==> config.mk <==
export PLATFORM = ihp-sg13g2
export DESIGN_NAME = instr_fetch_unit
export DESIGN_NICKNAME = d
export VERILOG_FILES = /design/src/rtl/instr_fetch_unit.sv
export SDC_FILE = /design/constraint.sdc
export NUM_CORES = 1
export LEC_CHECK = 0
export BUFFER_PORTS_ARGS = -buffer_cell sg13g2_buf_2
export CAP_MARGIN = 15
export CORE_ASPECT_RATIO = 0.9
export CORE_MARGIN = 22
export CORE_UTILIZATION = 55
export CTS_BUF_LIST = sg13g2_buf_8
export CTS_CLUSTER_SIZE = 8
export DETAILED_ROUTE_END_ITERATION = 7
export PLACE_DENSITY = 0.82
export SLEW_MARGIN = 20
export SYNTH_ARGS = -nofsm -noshare
export SYNTH_HDL_FRONTEND = slang
export SYNTH_SLANG_ARGS = --single-unit
==> constraint.sdc <==
create_clock -name clk -period 3.4 [get_ports clk]
set_clock_uncertainty 0.2 [all_clocks]
set_input_delay 0.17 -clock clk [delete_from_list [all_inputs] [get_ports clk]]
set_output_delay 0.17 -clock clk [all_outputs]
set_load 0.02 [all_outputs]
==> src/rtl/instr_fetch_unit.sv <==
`default_nettype none
// instr_fetch_unit: holds the PC, fetches one instruction word per req/ack handshake
// and computes the next PC from the decoder branch/jump controls when the word retires.
module instr_fetch_unit #(
  parameter logic [31:0] RESET_PC    = 32'h0000_0000,
  parameter int          COUNT_WIDTH = 32
) (
  input  logic                   clk,
  input  logic                   rst_n,
  output logic                   imem_req,
  output logic [31:0]            imem_addr,
  input  logic                   imem_ack,
  input  logic [31:0]            imem_rdata,
  output logic [31:0]            instr,
  output logic [5:0]             opcode,
  output logic                   instr_valid,
  input  logic                   instr_ready,
  input  logic                   beq,
  input  logic                   bne,
  input  logic                   jump,
  input  logic                   zero,
  output logic [31:0]            pc,
  output logic [31:0]            pc_plus4,
  output logic [COUNT_WIDTH-1:0] instr_count
);

  localparam logic [31:0]            C_RESET_PC = {RESET_PC[31:2], 2'b00};
  localparam logic [COUNT_WIDTH-1:0] C_CNT_ONE  = {{(COUNT_WIDTH-1){1'b0}}, 1'b1};

  typedef enum logic {
    S_FETCH = 1'b0,
    S_HOLD  = 1'b1
  } state_t;

  state_t                 r_state;
  logic [31:0]            r_pc;
  logic [31:0]            r_instr;
  logic                   r_req;
  logic                   r_valid;
  logic [COUNT_WIDTH-1:0] r_count;

  logic [31:0] w_pc_plus4;
  logic [31:0] w_br_off;
  logic        w_br_taken;
  logic [31:0] w_next_pc;

  assign w_pc_plus4 = r_pc + 32'd4;
  assign w_br_off   = {{14{r_instr[15]}}, r_instr[15:0], 2'b00};
  assign w_br_taken = (beq & ~bne & zero) | (bne & ~beq & ~zero);

  // Jump is tested first so unknown branch controls cannot leak into the PC.
  always_comb begin
    w_next_pc = w_pc_plus4;
    if (jump) begin
      w_next_pc = {w_pc_plus4[31:28], r_instr[25:0], 2'b00};
    end else if (w_br_taken) begin
      w_next_pc = w_pc_plus4 + w_br_off;
    end
  end

  always_ff @(posedge clk or negedge rst_n) begin
    if (!rst_n) begin
      r_state <= S_FETCH;
      r_pc    <= C_RESET_PC;
      r_instr <= 32'h0;
      r_req   <= 1'b0;
      r_valid <= 1'b0;
      r_count <= '0;
    end else if (r_state == S_FETCH) begin
      // First cycle out of reset only raises the request; an ack is honoured once req is up.
      if (!r_req) begin
        r_req <= 1'b1;
      end else if (imem_ack) begin
        r_instr <= imem_rdata;
        r_req   <= 1'b0;
        r_valid <= 1'b1;
        r_state <= S_HOLD;
      end
    end else begin
      if (instr_ready) begin
        r_pc    <= w_next_pc;
        r_valid <= 1'b0;
        r_req   <= 1'b1;
        r_count <= r_count + C_CNT_ONE;
        r_state <= S_FETCH;
      end
    end
  end

  assign imem_req    = r_req;
  assign imem_addr   = r_pc;
  assign instr       = r_instr;
  assign opcode      = r_instr[31:26];
  assign instr_valid = r_valid;
  assign pc          = r_pc;
  assign pc_plus4    = w_pc_plus4;
  assign instr_count = r_count;

endmodule
`default_nettype wire

==> ihp-sg13g2_excerpts/config.mk <==
# Some lines of ihp-sg13g2/config.mk
# The design's config.mk overrides what is set with ?=.
export DONT_USE_CELLS += \
sg13g2_lgcp_1 \
sg13g2_sighold \
sg13g2_slgcp_1 \
sg13g2_dfrbp_2
export MIN_ROUTING_LAYER    ?= Metal2
export MAX_ROUTING_LAYER    ?= Metal5
==> ihp-sg13g2_excerpts/tech.lef <==
# Some lines of ihp-sg13g2/lef/sg13g2_tech.lef
LAYER Metal2
  TYPE ROUTING ;
  DIRECTION VERTICAL ;
  PITCH 0.48 ;
  WIDTH 0.20 ;
END Metal2
LAYER Metal3
  TYPE ROUTING ;
  DIRECTION HORIZONTAL ;
  PITCH 0.42 ;
  WIDTH 0.20 ;
END Metal3
LAYER Metal4
  TYPE ROUTING ;
  DIRECTION VERTICAL ;
  PITCH 0.48 ;
  WIDTH 0.20 ;
END Metal4
LAYER Metal5
  TYPE ROUTING ;
  DIRECTION HORIZONTAL ;
  PITCH 0.42 ;
  WIDTH 0.20 ;
END Metal5
# Some lines of ihp-sg13g2/lef/sg13g2_stdcell.lef
SITE CoreSite
  CLASS CORE ;
  SIZE 0.48 BY 3.78 ;
END CoreSite
==> ihp-sg13g2_excerpts/setRC.tcl <==
# Some lines of ihp-sg13g2/setRC.tcl
# kohm/um and pF/um, for estimates until the routed wires are extracted.
set_layer_rc -layer Metal2 -resistance 2.53519E-03 -capacitance 1.69121E-04
set_layer_rc -layer Metal3 -resistance 1.54329E-03 -capacitance 1.82832E-04
set_layer_rc -layer Metal4 -resistance 6.31424E-04 -capacitance 1.66454E-04
set_layer_rc -layer Metal5 -resistance 6.84051E-04 -capacitance 8.57431E-05
set_wire_rc -signal -resistance 2.07259E-03 -capacitance 1.73072E-04
set_wire_rc -clock -resistance 2.48603E-03 -capacitance 1.44812E-04
==> ihp-sg13g2_excerpts/cells.lib <==
/* Parts of the Liberty data used for synthesis and timing (excerpt, values as in the source).
   Cells: for some kinds of gate, the type with the most total area after synthesis of the first
   run. It also covers part of the worst setup path after synthesis of the first run. Delay tables
   are given for some arcs of that path, cut to the rows and columns near its slews and loads. Of an
   arc's conditions, only those that set its delay on the path are kept. Further tables are
   examples, with their first few index points only. Other cells, attributes and tables are omitted.
   */
/* ihp-sg13g2/lib/sg13g2_stdcell_typ_1p20V_25C.lib */
library (sg13g2_stdcell_typ_1p20V_25C) {
  delay_model : table_lookup;
  capacitive_load_unit (1,pf);
  leakage_power_unit : "1pW";
  time_unit : "1ns";
  voltage_unit : "1V";
  nom_temperature : 25;
  nom_voltage : 1.2;
  operating_conditions (sg13g2_stdcell_typ_1p20V_25C) {
    process : 1;
    temperature : 25;
    voltage : 1.2;
  }
  lu_table_template (TIMING_DELAY_7x7ds1) {
    variable_1 : input_net_transition;
    variable_2 : total_output_net_capacitance;
  }
  power_lut_template (passive_POWER_7x1ds1) {
    variable_1 : input_transition_time;
  }
  cell (sg13g2_buf_1) {
    area : 7.2576;
    cell_leakage_power : 110.317;
    pin (X) {
      direction : "output";
      function : "A";
    }
    pin (A) {
      direction : "input";
      capacitance : 0.00226339;
      rise_capacitance : 0.00229273;
      fall_capacitance : 0.00223405;
    }
  }
  cell (sg13g2_buf_8) {
    area : 23.5872;
    pin (X) {
      direction : "output";
      function : "A";
      timing () {
        related_pin : "A";
        timing_sense : positive_unate;
        timing_type : combinational;
        cell_rise (TIMING_DELAY_7x7ds1) {
          index_1 ("0.0966, 0.174");
          index_2 ("0.001, 0.1872");
          values ( \
            "0.0936785, 0.167695", \
            "0.118276, 0.194256" \
          );
        }
      }
    }
    pin (A) {
      direction : "input";
      capacitance : 0.00856578;
      rise_capacitance : 0.00870885;
      fall_capacitance : 0.00842272;
    }
  }
  cell (sg13g2_dfrbpq_1) {
    area : 48.9888;
    cell_leakage_power : 510.516;
    pin (Q) {
      direction : "output";
      function : "IQ";
      timing () {
        related_pin : "CLK";
        timing_sense : non_unate;
        timing_type : rising_edge;
        cell_rise (TIMING_DELAY_7x7ds1) {
          index_1 ("0.0186, 0.0966");
          index_2 ("0.001, 0.0234, 0.039, 0.0648");
          values ( \
            "0.156312, 0.221556, 0.264872, 0.336742", \
            "0.193883, 0.259702, 0.303134, 0.374646" \
          );
        }
      }
    }
    pin (CLK) {
      direction : "input";
      capacitance : 0.00276968;
      rise_capacitance : 0.00296935;
      fall_capacitance : 0.00253673;
      internal_power () {
        rise_power (passive_POWER_7x1ds1) {
          index_1 ("0.0186, 0.0966, 0.174");
          values ( \
            "0.0110468, 0.0106605, 0.0106869" \
          );
        }
      }
    }
    pin (D) {
      direction : "input";
      capacitance : 0.00141962;
      rise_capacitance : 0.00140953;
      fall_capacitance : 0.00142972;
    }
    pin (RESET_B) {
      direction : "input";
      capacitance : 0.00508666;
      rise_capacitance : 0.00509659;
      fall_capacitance : 0.00507838;
    }
    ff (IQ,IQN) {
      clear : "RESET_B'";
      clocked_on : "CLK";
      next_state : "D";
    }
  }
  cell (sg13g2_mux2_1) {
    area : 18.144;
    cell_leakage_power : 246.339;
    pin (X) {
      direction : "output";
      function : "(!S*A0)+(S*A1)";
      timing () {
        related_pin : "S";
        timing_sense : negative_unate;
        timing_type : combinational;
        when : "(A0 * !A1)";
        cell_rise (TIMING_DELAY_7x7ds1) {
          index_1 ("0.0186, 0.0966, 0.174");
          index_2 ("0.001, 0.0234");
          values ( \
            "0.115562, 0.184804", \
            "0.148863, 0.218209", \
            "0.169573, 0.238893" \
          );
        }
      }
    }
    pin (A0) {
      direction : "input";
      capacitance : 0.00278055;
      rise_capacitance : 0.00282301;
      fall_capacitance : 0.00273808;
    }
    pin (A1) {
      direction : "input";
      capacitance : 0.00288461;
      rise_capacitance : 0.0029269;
      fall_capacitance : 0.00284232;
    }
    pin (S) {
      direction : "input";
      capacitance : 0.00505031;
      rise_capacitance : 0.00509659;
      fall_capacitance : 0.00500403;
    }
  }
  cell (sg13g2_o21ai_1) {
    area : 9.072;
    pin (Y) {
      direction : "output";
      function : "!((A1+A2)*B1)";
      timing () {
        related_pin : "A1";
        timing_sense : negative_unate;
        timing_type : combinational;
        cell_rise (TIMING_DELAY_7x7ds1) {
          index_1 ("0.0186, 0.0966");
          index_2 ("0.001, 0.0234");
          values ( \
            "0.0668415, 0.223627", \
            "0.0953483, 0.256032" \
          );
        }
      }
    }
    pin (A1) {
      direction : "input";
      capacitance : 0.00337155;
      rise_capacitance : 0.00346418;
      fall_capacitance : 0.00327892;
    }
    pin (A2) {
      direction : "input";
      capacitance : 0.0033406;
      rise_capacitance : 0.00352754;
      fall_capacitance : 0.00315366;
    }
    pin (B1) {
      direction : "input";
      capacitance : 0.00320963;
      rise_capacitance : 0.00329962;
      fall_capacitance : 0.00311964;
    }
  }
  cell (sg13g2_or3_1) {
    area : 12.7008;
    pin (X) {
      direction : "output";
      function : "(A+B+C)";
      timing () {
        related_pin : "C";
        timing_sense : positive_unate;
        timing_type : combinational;
        cell_fall (TIMING_DELAY_7x7ds1) {
          index_1 ("0.0186, 0.0966, 0.174");
          index_2 ("0.001, 0.0234");
          values ( \
            "0.11264, 0.18736", \
            "0.141305, 0.216676", \
            "0.164365, 0.241043" \
          );
        }
      }
    }
    pin (A) {
      direction : "input";
      capacitance : 0.00259423;
      rise_capacitance : 0.00260481;
      fall_capacitance : 0.00258366;
    }
    pin (B) {
      direction : "input";
      capacitance : 0.00252763;
      rise_capacitance : 0.00256438;
      fall_capacitance : 0.00249088;
    }
    pin (C) {
      direction : "input";
      capacitance : 0.00240308;
      rise_capacitance : 0.00249939;
      fall_capacitance : 0.00230678;
    }
  }
  cell (sg13g2_xnor2_1) {
    area : 14.5152;
    cell_leakage_power : 194.767;
    pin (Y) {
      direction : "output";
      function : "!(A^B)";
    }
    pin (A) {
      direction : "input";
      capacitance : 0.00562179;
      rise_capacitance : 0.00565498;
      fall_capacitance : 0.0055886;
    }
    pin (B) {
      direction : "input";
      capacitance : 0.00508831;
      rise_capacitance : 0.00510961;
      fall_capacitance : 0.00506701;
    }
  }
}
# The excerpt's cells in the synthesized netlist of the first run
[synth_cells_by_type]
columns = ["lib_cell", "n", "total_area_um2"]
rows = [
  ["dfrbpq_1", 97, 4751.9],
  ["mux2_1", 57, 1034.2],
  ["buf_1", 115, 834.6],
  ["xnor2_1", 50, 725.8],
  ["o21ai_1", 66, 598.8],
  ["or3_1", 11, 139.7],
  ["buf_8", 3, 70.8],
  ["other types (27)", 569, 5436.8],
  ["total", 968, 13592.6],
]

# Cell delays on the worst setup path before layout of the first run
# No wires, ideal clock.
[synth_launch]
kind = "reg-to-reg"
launch_clock_arrival_ns = 0.0000
[synth_arcs]
columns = ["lib_cell", "arc", "edge_in_out", "input_slew_ns", "fanout", "output_load_pF", "arc_delay_ns"]
rows = [
  ["dfrbpq_1", "CLK->Q", "rise->rise", 0.0000, 4, 0.0336, 0.2407],
  ["buf_8", "A->X", "rise->rise", 0.1439, 10, 0.0324, 0.1214],
  ["nand4_1", "C->Y", "rise->fall", 0.0351, 2, 0.0086, 0.1449],
  ["buf_4", "A->X", "fall->fall", 0.1403, 10, 0.0348, 0.1380],
  ["or4_1", "A->X", "fall->fall", 0.0448, 1, 0.0036, 0.2050],
  ["buf_4", "A->X", "fall->fall", 0.0439, 9, 0.0356, 0.0987],
  ["xnor2_1", "B->Y", "fall->rise", 0.0422, 6, 0.0349, 0.2578],
  ["a21oi_1", "A2->Y", "rise->fall", 0.3132, 2, 0.0051, 0.1410],
  ["or3_1", "C->X", "fall->fall", 0.0863, 1, 0.0033, 0.1452],
  ["o21ai_1", "A1->Y", "fall->rise", 0.0356, 3, 0.0094, 0.1319],
  ["buf_4", "A->X", "rise->rise", 0.1290, 10, 0.0301, 0.1494],
  ["and4_1", "C->X", "rise->rise", 0.0508, 1, 0.0035, 0.1566],
  ["o21ai_1", "A1->Y", "rise->fall", 0.0457, 1, 0.0050, 0.0732],
  ["mux2_1", "S->X", "fall->rise", 0.0615, 1, 0.0029, 0.1398],
  ["nand3_1", "A->Y", "rise->fall", 0.0328, 1, 0.0014, 0.0512],
]
[synth_path_end]
arrival_ns = 2.1947
t_required_ns = 3.0751
slack_ns = 0.8804

==> out/metrics.yaml, run 1 <==
status: "finished, violations left"
violations: "max-fanout violations"
dpl_worst_slack_ns: 0.542
yosysMostFrequentCell: "buf_1"
die_area_mm2: 0.0405
area_growth_syn_to_layout_pct: 18.7
crit_type: "flip-flop to flip-flop"
slowest_delay_ns: 0.35
final_core_util_pct: 66.1
wl_mm: 33.8
seq_area_frac_synth_pct: 35.0
setup_tns_ns: 0
die_x_um: 210
hold_depth: 3
period_needed_ns: 2.93
synthesis.area_mm2: 0.0136
grt_max_degree: 17
first_pass_iters: 4
r2r_slack_ns: 0.47
wl_metal3_mm: 14.8
drt_iter0_markers: 499
gp_congestion: 0.588
cts_tree: "built"
worst_setup_path_end_kind: "flip-flop"
portBuffers: 201
arrival_ns: 2.85
fmax_ghz: 0.341
hpwl_mm: 26.7
cts_sinks: 97
max-cap-violations: 0
synth_cell_types: 34
hold_viol: 0
die_h_um: 193
cts-buffers-inserted: 17
cts_max_level: 4
crit_slowest_cell: "nand2_1"
synth.avg_cell_area_um2: 14.0
clock_path_buffers: 2
rr_endpoint: "imem_addr[29]$_DFFE_PN0P_"
cp_cell_sequence: "nand2_1, nor4_2, xnor2_1, a22oi_1, and3_1, a221oi_1, o21ai_1, buf_1, nand3_1, a21oi_1, mux2_1, xnor2_1"
rows: 39
fin_nets: 1231
setup.worst_path.start_class: "flip-flop"
slew_headroom_pct: 81.3
power_density_mw_per_mm2: 382
num_io_pins: 208
syn_inst: 968
drive_above_1_share_pct: 19.0
grt_pass1_vias: 7436
fillCellCount: 1214
vias: 7690
r2r_start: "imem_addr[6]$_DFFE_PN0P_"
min_to: "r_state$_DFF_PN0_"
synth_top_area_share_pct: 35.0
initial_utilization_pct: 55.7
hold_class: "primary input to flip-flop"
fin_crit_sh_pct: 86.2
yosys.area.top_type: "dfrbpq_1"
vdd_drop_max_v: 0.00939
nWellTaps: 0
wire_per_inst_um: 28.1
p_leak_nw: 620
required_ns: 3.32
timing.final.ws_setup_ns: 0.470
dr.max_layer_used: "Metal5"
wl_metal4_mm: 1.39
yosys-top-cells-count: "buf_1, dfrbpq_1, nand2_1"
path_common_cell: "xnor2_1"
synth_warnings: 1
min_from: "imem_ack"
ys_seq_elements: 97
antenna_found_initial: 0
track_usage_pct: 11.0
clk_pin_slew_ns: 0.04
clkLatencyLatePin_ns: 0.24
crit_fanout: 8
wl_metal2_mm: 17.6
cts_root_buf: "buf_8"
slew_violations: 0
n_antenna_cell: 0
rsz0062_at_grt: "false"
r2r_cells: 12
tightest_slew_ns: 0.468
grt_pass1_wl_mm: 51.5
finalSetupViolCount: 0
dp.cells: 1138
fin_hold_ws_ns: 0.0597
ys.flop_type: "dfrbpq_1"
antenna_left: 0
coreArea_mm2: 0.0244
vias_per_cell: 6.39
grt.overflow.total: 0
remaining_drc_errors: 0
stdcell_count: 1204
drv_fanout: 1
synth_area_leaders: "dfrbpq_1, mux2_1, buf_1, xnor2_1, nand2_1"
==> cells by family (layout without fill, tap and decap cells) <==
| logic type | Yosys count | after routing | share of synthesized area, % |
|---|---|---|---|
| other | 1 | 6 | 0.0534 |
| buffers and inverters | 181 | 412 | 9.82 |
| DFF | 97 | 97 | 35.0 |
| AOI/OAI and AO/OA | 172 | 172 | 12.9 |
| muxes | 59 | 59 | 8.17 |
| xor gates and xnor gates | 68 | 68 | 7.26 |
| and+or+nand+nor | 390 | 390 | 26.8 |
==> per-layer routing <==
metal,global-route usage (%),vias up
Metal4,0.124,8
Metal2,28.2,3554
Metal1,-,3839
Metal3,17.0,289
Metal5,0,-
==> critical path: cells and delay by family, from the launching register on <==
family,cells,cell delay [ns]
simple gates,4,0.93
compound gates,4,0.73
flops,1,0.28
xor+xnor,2,0.27
buf+inv,1,0.21
mux,1,0.20
==> worst max-delay path by stage <==
stage                                        start                   endpoint  slack (ns)  cells past startpoint
final                     imem_addr[6]$_DFFE_PN0P_  imem_addr[29]$_DFFE_PN0P_        0.47                     12
after global routing      imem_addr[6]$_DFFE_PN0P_  imem_addr[29]$_DFFE_PN0P_        0.25                     12
after CTS                 imem_addr[9]$_DFFE_PN0P_               pc_plus4[31]        0.54                      9
after detailed placement  imem_addr[3]$_DFFE_PN0P_  imem_addr[29]$_DFFE_PN0P_        0.54                     14
after global placement    imem_addr[6]$_DFFE_PN0P_  imem_addr[27]$_DFFE_PN0P_        0.65                     12
after floorplan           imem_addr[4]$_DFFE_PN0P_  imem_addr[26]$_DFFE_PN0P_        0.88                     14
==> repair_timing <==
item	4_1_cts	5_1_grt
gates resized for setup	0	0
hold endpoints to repair	36	0
hold buffers	34	0
setup buffers	0	0
==> stage by stage <==
step	area, um2	total power [mW]
CTS	16100	6.15
detailed placement	15100	5.43
finish	16100	6.16
global route	16100	6.52
floorplan	13600	4.49
global placement	15100	5.34
==> report_power, final <==
| group | total [mW] | internal (mW) | switching [mW] |
|---|---|---|---|
| logic | 3.14 | 1.25 | 1.89 |
| registers | 2.33 | 2.05 | 0.282 |
| clock network | 0.684 | 0.378 | 0.306 |
| total | 6.16 | 3.68 | 2.47 |
==> registers in the layout, indices dropped and copies added, names as in the netlist <==
signal,flops
instr_valid,1
imem_req,1
instr,32
instr_count,32
r_state,1
imem_addr,30
==> layout make-up <==
class | count | area (um2) | share of cell area (%)
Multi-Input combinational cell | 689 | 7500 | 46.5
Sequential cell | 97 | 4750 | 29.5
Timing Repair Buffer | 335 | 3110 | 19.3
Clock buffer | 17 | 401 | 2.49
Inverter | 45 | 245 | 1.52
Clock inverter | 15 | 81.6 | 0.506
Tie cell | 6 | 43.5 | 0.270
==> placed cells by master, fill, tap and decap left out <==
| cell type | n |
|---|---|
| a21o_1 | 16 |
| a21oi_1 | 49 |
| a221oi_1 | 17 |
| a22oi_1 | 24 |
| and2_1 | 18 |
| and3_1 | 14 |
| and4_1 | 16 |
| buf_1 | 98 |
| buf_2 | 203 |
| buf_8 | 17 |
| dfrbpq_1 | 97 |
| dlygate4sd3_1 | 34 |
| inv_1 | 60 |
| mux2_1 | 57 |
| mux4_1 | 2 |
| nand2_1 | 92 |
| nand2b_1 | 20 |
| nand3_1 | 45 |
| nand3b_1 | 8 |
| nand4_1 | 30 |
| nor2_1 | 66 |
| nor2_2 | 2 |
| nor2b_1 | 6 |
| nor3_1 | 28 |
| nor3_2 | 1 |
| nor4_1 | 11 |
| nor4_2 | 6 |
| o21ai_1 | 66 |
| or2_1 | 11 |
| or3_1 | 11 |
| or4_1 | 5 |
| tielo | 6 |
| xnor2_1 | 50 |
| xor2_1 | 18 |
(Power assumes the default switching activity.)
==> inputs of run 2 (changes only) <==
--- a/config.mk
+++ b/config.mk
@@ -13,7 +13,8 @@
 export CTS_BUF_LIST = sg13g2_buf_8
 export CTS_CLUSTER_SIZE = 8
 export DETAILED_ROUTE_END_ITERATION = 7
-export PLACE_DENSITY = 0.82
+export HOLD_SLACK_MARGIN = 0.03
+export PLACE_DENSITY = 0.89
 export SLEW_MARGIN = 20
 export SYNTH_ARGS = -nofsm -noshare
 export SYNTH_HDL_FRONTEND = slang
==> out/metrics.yaml, run 2 (synthesized netlist as in run 1, its figures left out) <==
status: "finished, violations left"
violations: "max-fanout violations"
track_usage_pct: 11.1  # +0.14 points
gp_congestion: 0.591  # +0.60%
fin_nets: 1233  # +0.16%
max-cap-violations: 0  # unchanged
first_pass_iters: 5  # +1
cts-hold-fix-buffers: 34  # unchanged
path_common_cell: "buf_1"
hpwl_mm: 26.7  # about the same
cp_top_family: "simple AND/OR/NAND/NOR gates"
nWellTaps: 0  # unchanged
grt_pass1_wl_mm: 52.1  # +1.2%
crit_cells: 13  # +1
drive_above_1_share_pct: 18.9  # -0.11 points
remaining_drc_errors: 0  # unchanged
die_h_um: 193  # unchanged
antenna_left: 0  # unchanged
final_cell_mix: "buf_2, buf_1, dfrbpq_1"
die_area_mm2: 0.0405  # unchanged
clkLatencyLatePin_ns: 0.24  # about the same
fillCellCount: 1210  # -0.33%
worst_setup_path_end_kind: "flip-flop"
rsz0062_at_grt: "false"
vdd_drop_max_v: 0.00719  # -23%
hold_class: "flip-flop to flip-flop"
tightest_slew_ns: 0.532  # +0.0632 ns
r2r_cells: 13  # +1
finalSetupViolCount: 0  # unchanged
cts_tree: "built"
final_common_cell: "buf_2"
rows: 39  # unchanged
vias: 7905  # +2.8%
antenna_found_initial: 0  # unchanged
dpl_worst_slack_ns: 0.361  # -0.181 ns
power_density_mw_per_mm2: 381  # -0.10%
period_needed_ns: 3.14  # +0.207 ns
die_x_um: 210  # unchanged
p_leak_nw: 620  # about the same
crit_fanout: 8  # unchanged
clk_pin_slew_ns: 0.04  # about the same
n_antenna_cell: 0  # unchanged
wl_mm: 34.3  # +1.4%
slew_headroom_pct: 78.8  # -2.5 points
cts_root_buf: "buf_8"
hold_depth: 1  # -2
cts-buffers-inserted: 17  # unchanged
wire_per_inst_um: 28.4  # +1.3%
vias_per_cell: 6.55  # +2.6%
portBuffers: 201  # unchanged
grt_max_degree: 17  # unchanged
timing.final.ws_setup_ns: 0.264  # -0.207 ns
area_growth_syn_to_layout_pct: 18.8
arrival_ns: 3.06  # +0.21 ns
drv_fanout: 1  # unchanged
drt_iter0_markers: 570  # +14%
crit_type: "flip-flop to flip-flop"
cp.buffers_inverters: 3  # +2
num_io_pins: 208  # unchanged
setup.worst_path.start_class: "flip-flop"
setup_tns_ns: 0  # unchanged
clock_path_buffers: 2  # unchanged
grt.overflow.total: 0  # unchanged
crit_slowest_cell: "nand4_1"
coreArea_mm2: 0.0244  # unchanged
slew_violations: 0  # unchanged
cts_setup_buffers: 0  # unchanged
slowest_delay_ns: 0.45  # +0.10 ns
initial_utilization_pct: 55.7  # unchanged
cts_max_level: 4  # unchanged
ctsResizeCount: 0  # unchanged
required_ns: 3.32  # about the same
cts_sinks: 97  # unchanged
cp_cell_sequence: "nand4_1, buf_1, or4_1, buf_1, xnor2_1, a21oi_1, or3_1, o21ai_1, buf_1, and4_1, o21ai_1, mux2_1, nand3_1"
hold_viol: 0  # unchanged
r2r_slack_ns: 0.26  # -0.21 ns
fmax_ghz: 0.319  # -6.6%
fin_crit_sh_pct: 92.2  # +6.1 points
grt_pass1_vias: 7437  # +0.013%
-- run 2: changes by cell type in the layout (fill, tap and decap cells not counted) --
cell	before	now
buf_2	203	201
buf_1	98	101
buf_4	0	1
-- run 2: final timing paths --
path	from	to
setup / recovery	imem_addr[3]$_DFFE_PN0P_	imem_addr[23]$_DFFE_PN0P_
hold / removal	instr_count[28]$_DFFE_PN0P_	instr_count[28]$_DFFE_PN0P_
setup reg to reg	imem_addr[3]$_DFFE_PN0P_	imem_addr[23]$_DFFE_PN0P_
hold reg to reg	instr_count[28]$_DFFE_PN0P_	instr_count[28]$_DFFE_PN0P_
max in group asynchronous	rst_n	instr[6]$_DFFE_PN0P_
min in group asynchronous	rst_n	instr[26]$_DFFE_PN0P_
-- run 2: report_power, final --
| part | internal [mW] | switching [mW] | total (mW) |
|---|---|---|---|
| Combinational | 1.25 | 1.88 | 3.14 |
| Sequential | 2.05 | 0.283 | 2.34 |
| Clock | 0.378 | 0.309 | 0.687 |
| Total | 3.69 | 2.47 | 6.16 |
-- run 2: stage by stage --
stage / area (um2) / hold slack [ns] / cells / util, % / power (mW)
6_report: 16100 / 0.0890 / 1206 / 66.1 / 6.16
4_1_cts: 16100 / 0.0748 / 1206 / 66.1 / 6.13
2_1_floorplan: 13600 / 0.0670 / 973 / - / 4.49
5_1_grt: 16100 / 0.0981 / 1206 / 66.1 / 6.51
3_5_place_dp: 15100 / 0.0834 / 1140 / 61.9 / 5.41
3_3_place_gp: 15100 / 0.0774 / 1140 / 61.9 / 5.33
-- run 2: final cells by class --
cell class              instances  area (um2)  share of cell area [%]
inverters                      45         245                    1.52
repair buffers                337        3130                    19.4
clock inverters                15        81.6                   0.506
flip-flops and latches         97        4750                    29.4
multi-input cells             689        7500                    46.4
clock buffers                  17         401                    2.48
tie cells                       6        43.5                   0.270
-- run 2: routing by layer --
metal	part of all wire, %	track usage, %	up-vias	wire length [um]
Metal2	52	29.3	3642	17800
Metal4	5.7	0.248	4	1950
Metal1	-	-	3855	-
Metal5	0.041	0	-	14
Metal3	42	16.5	404	14500
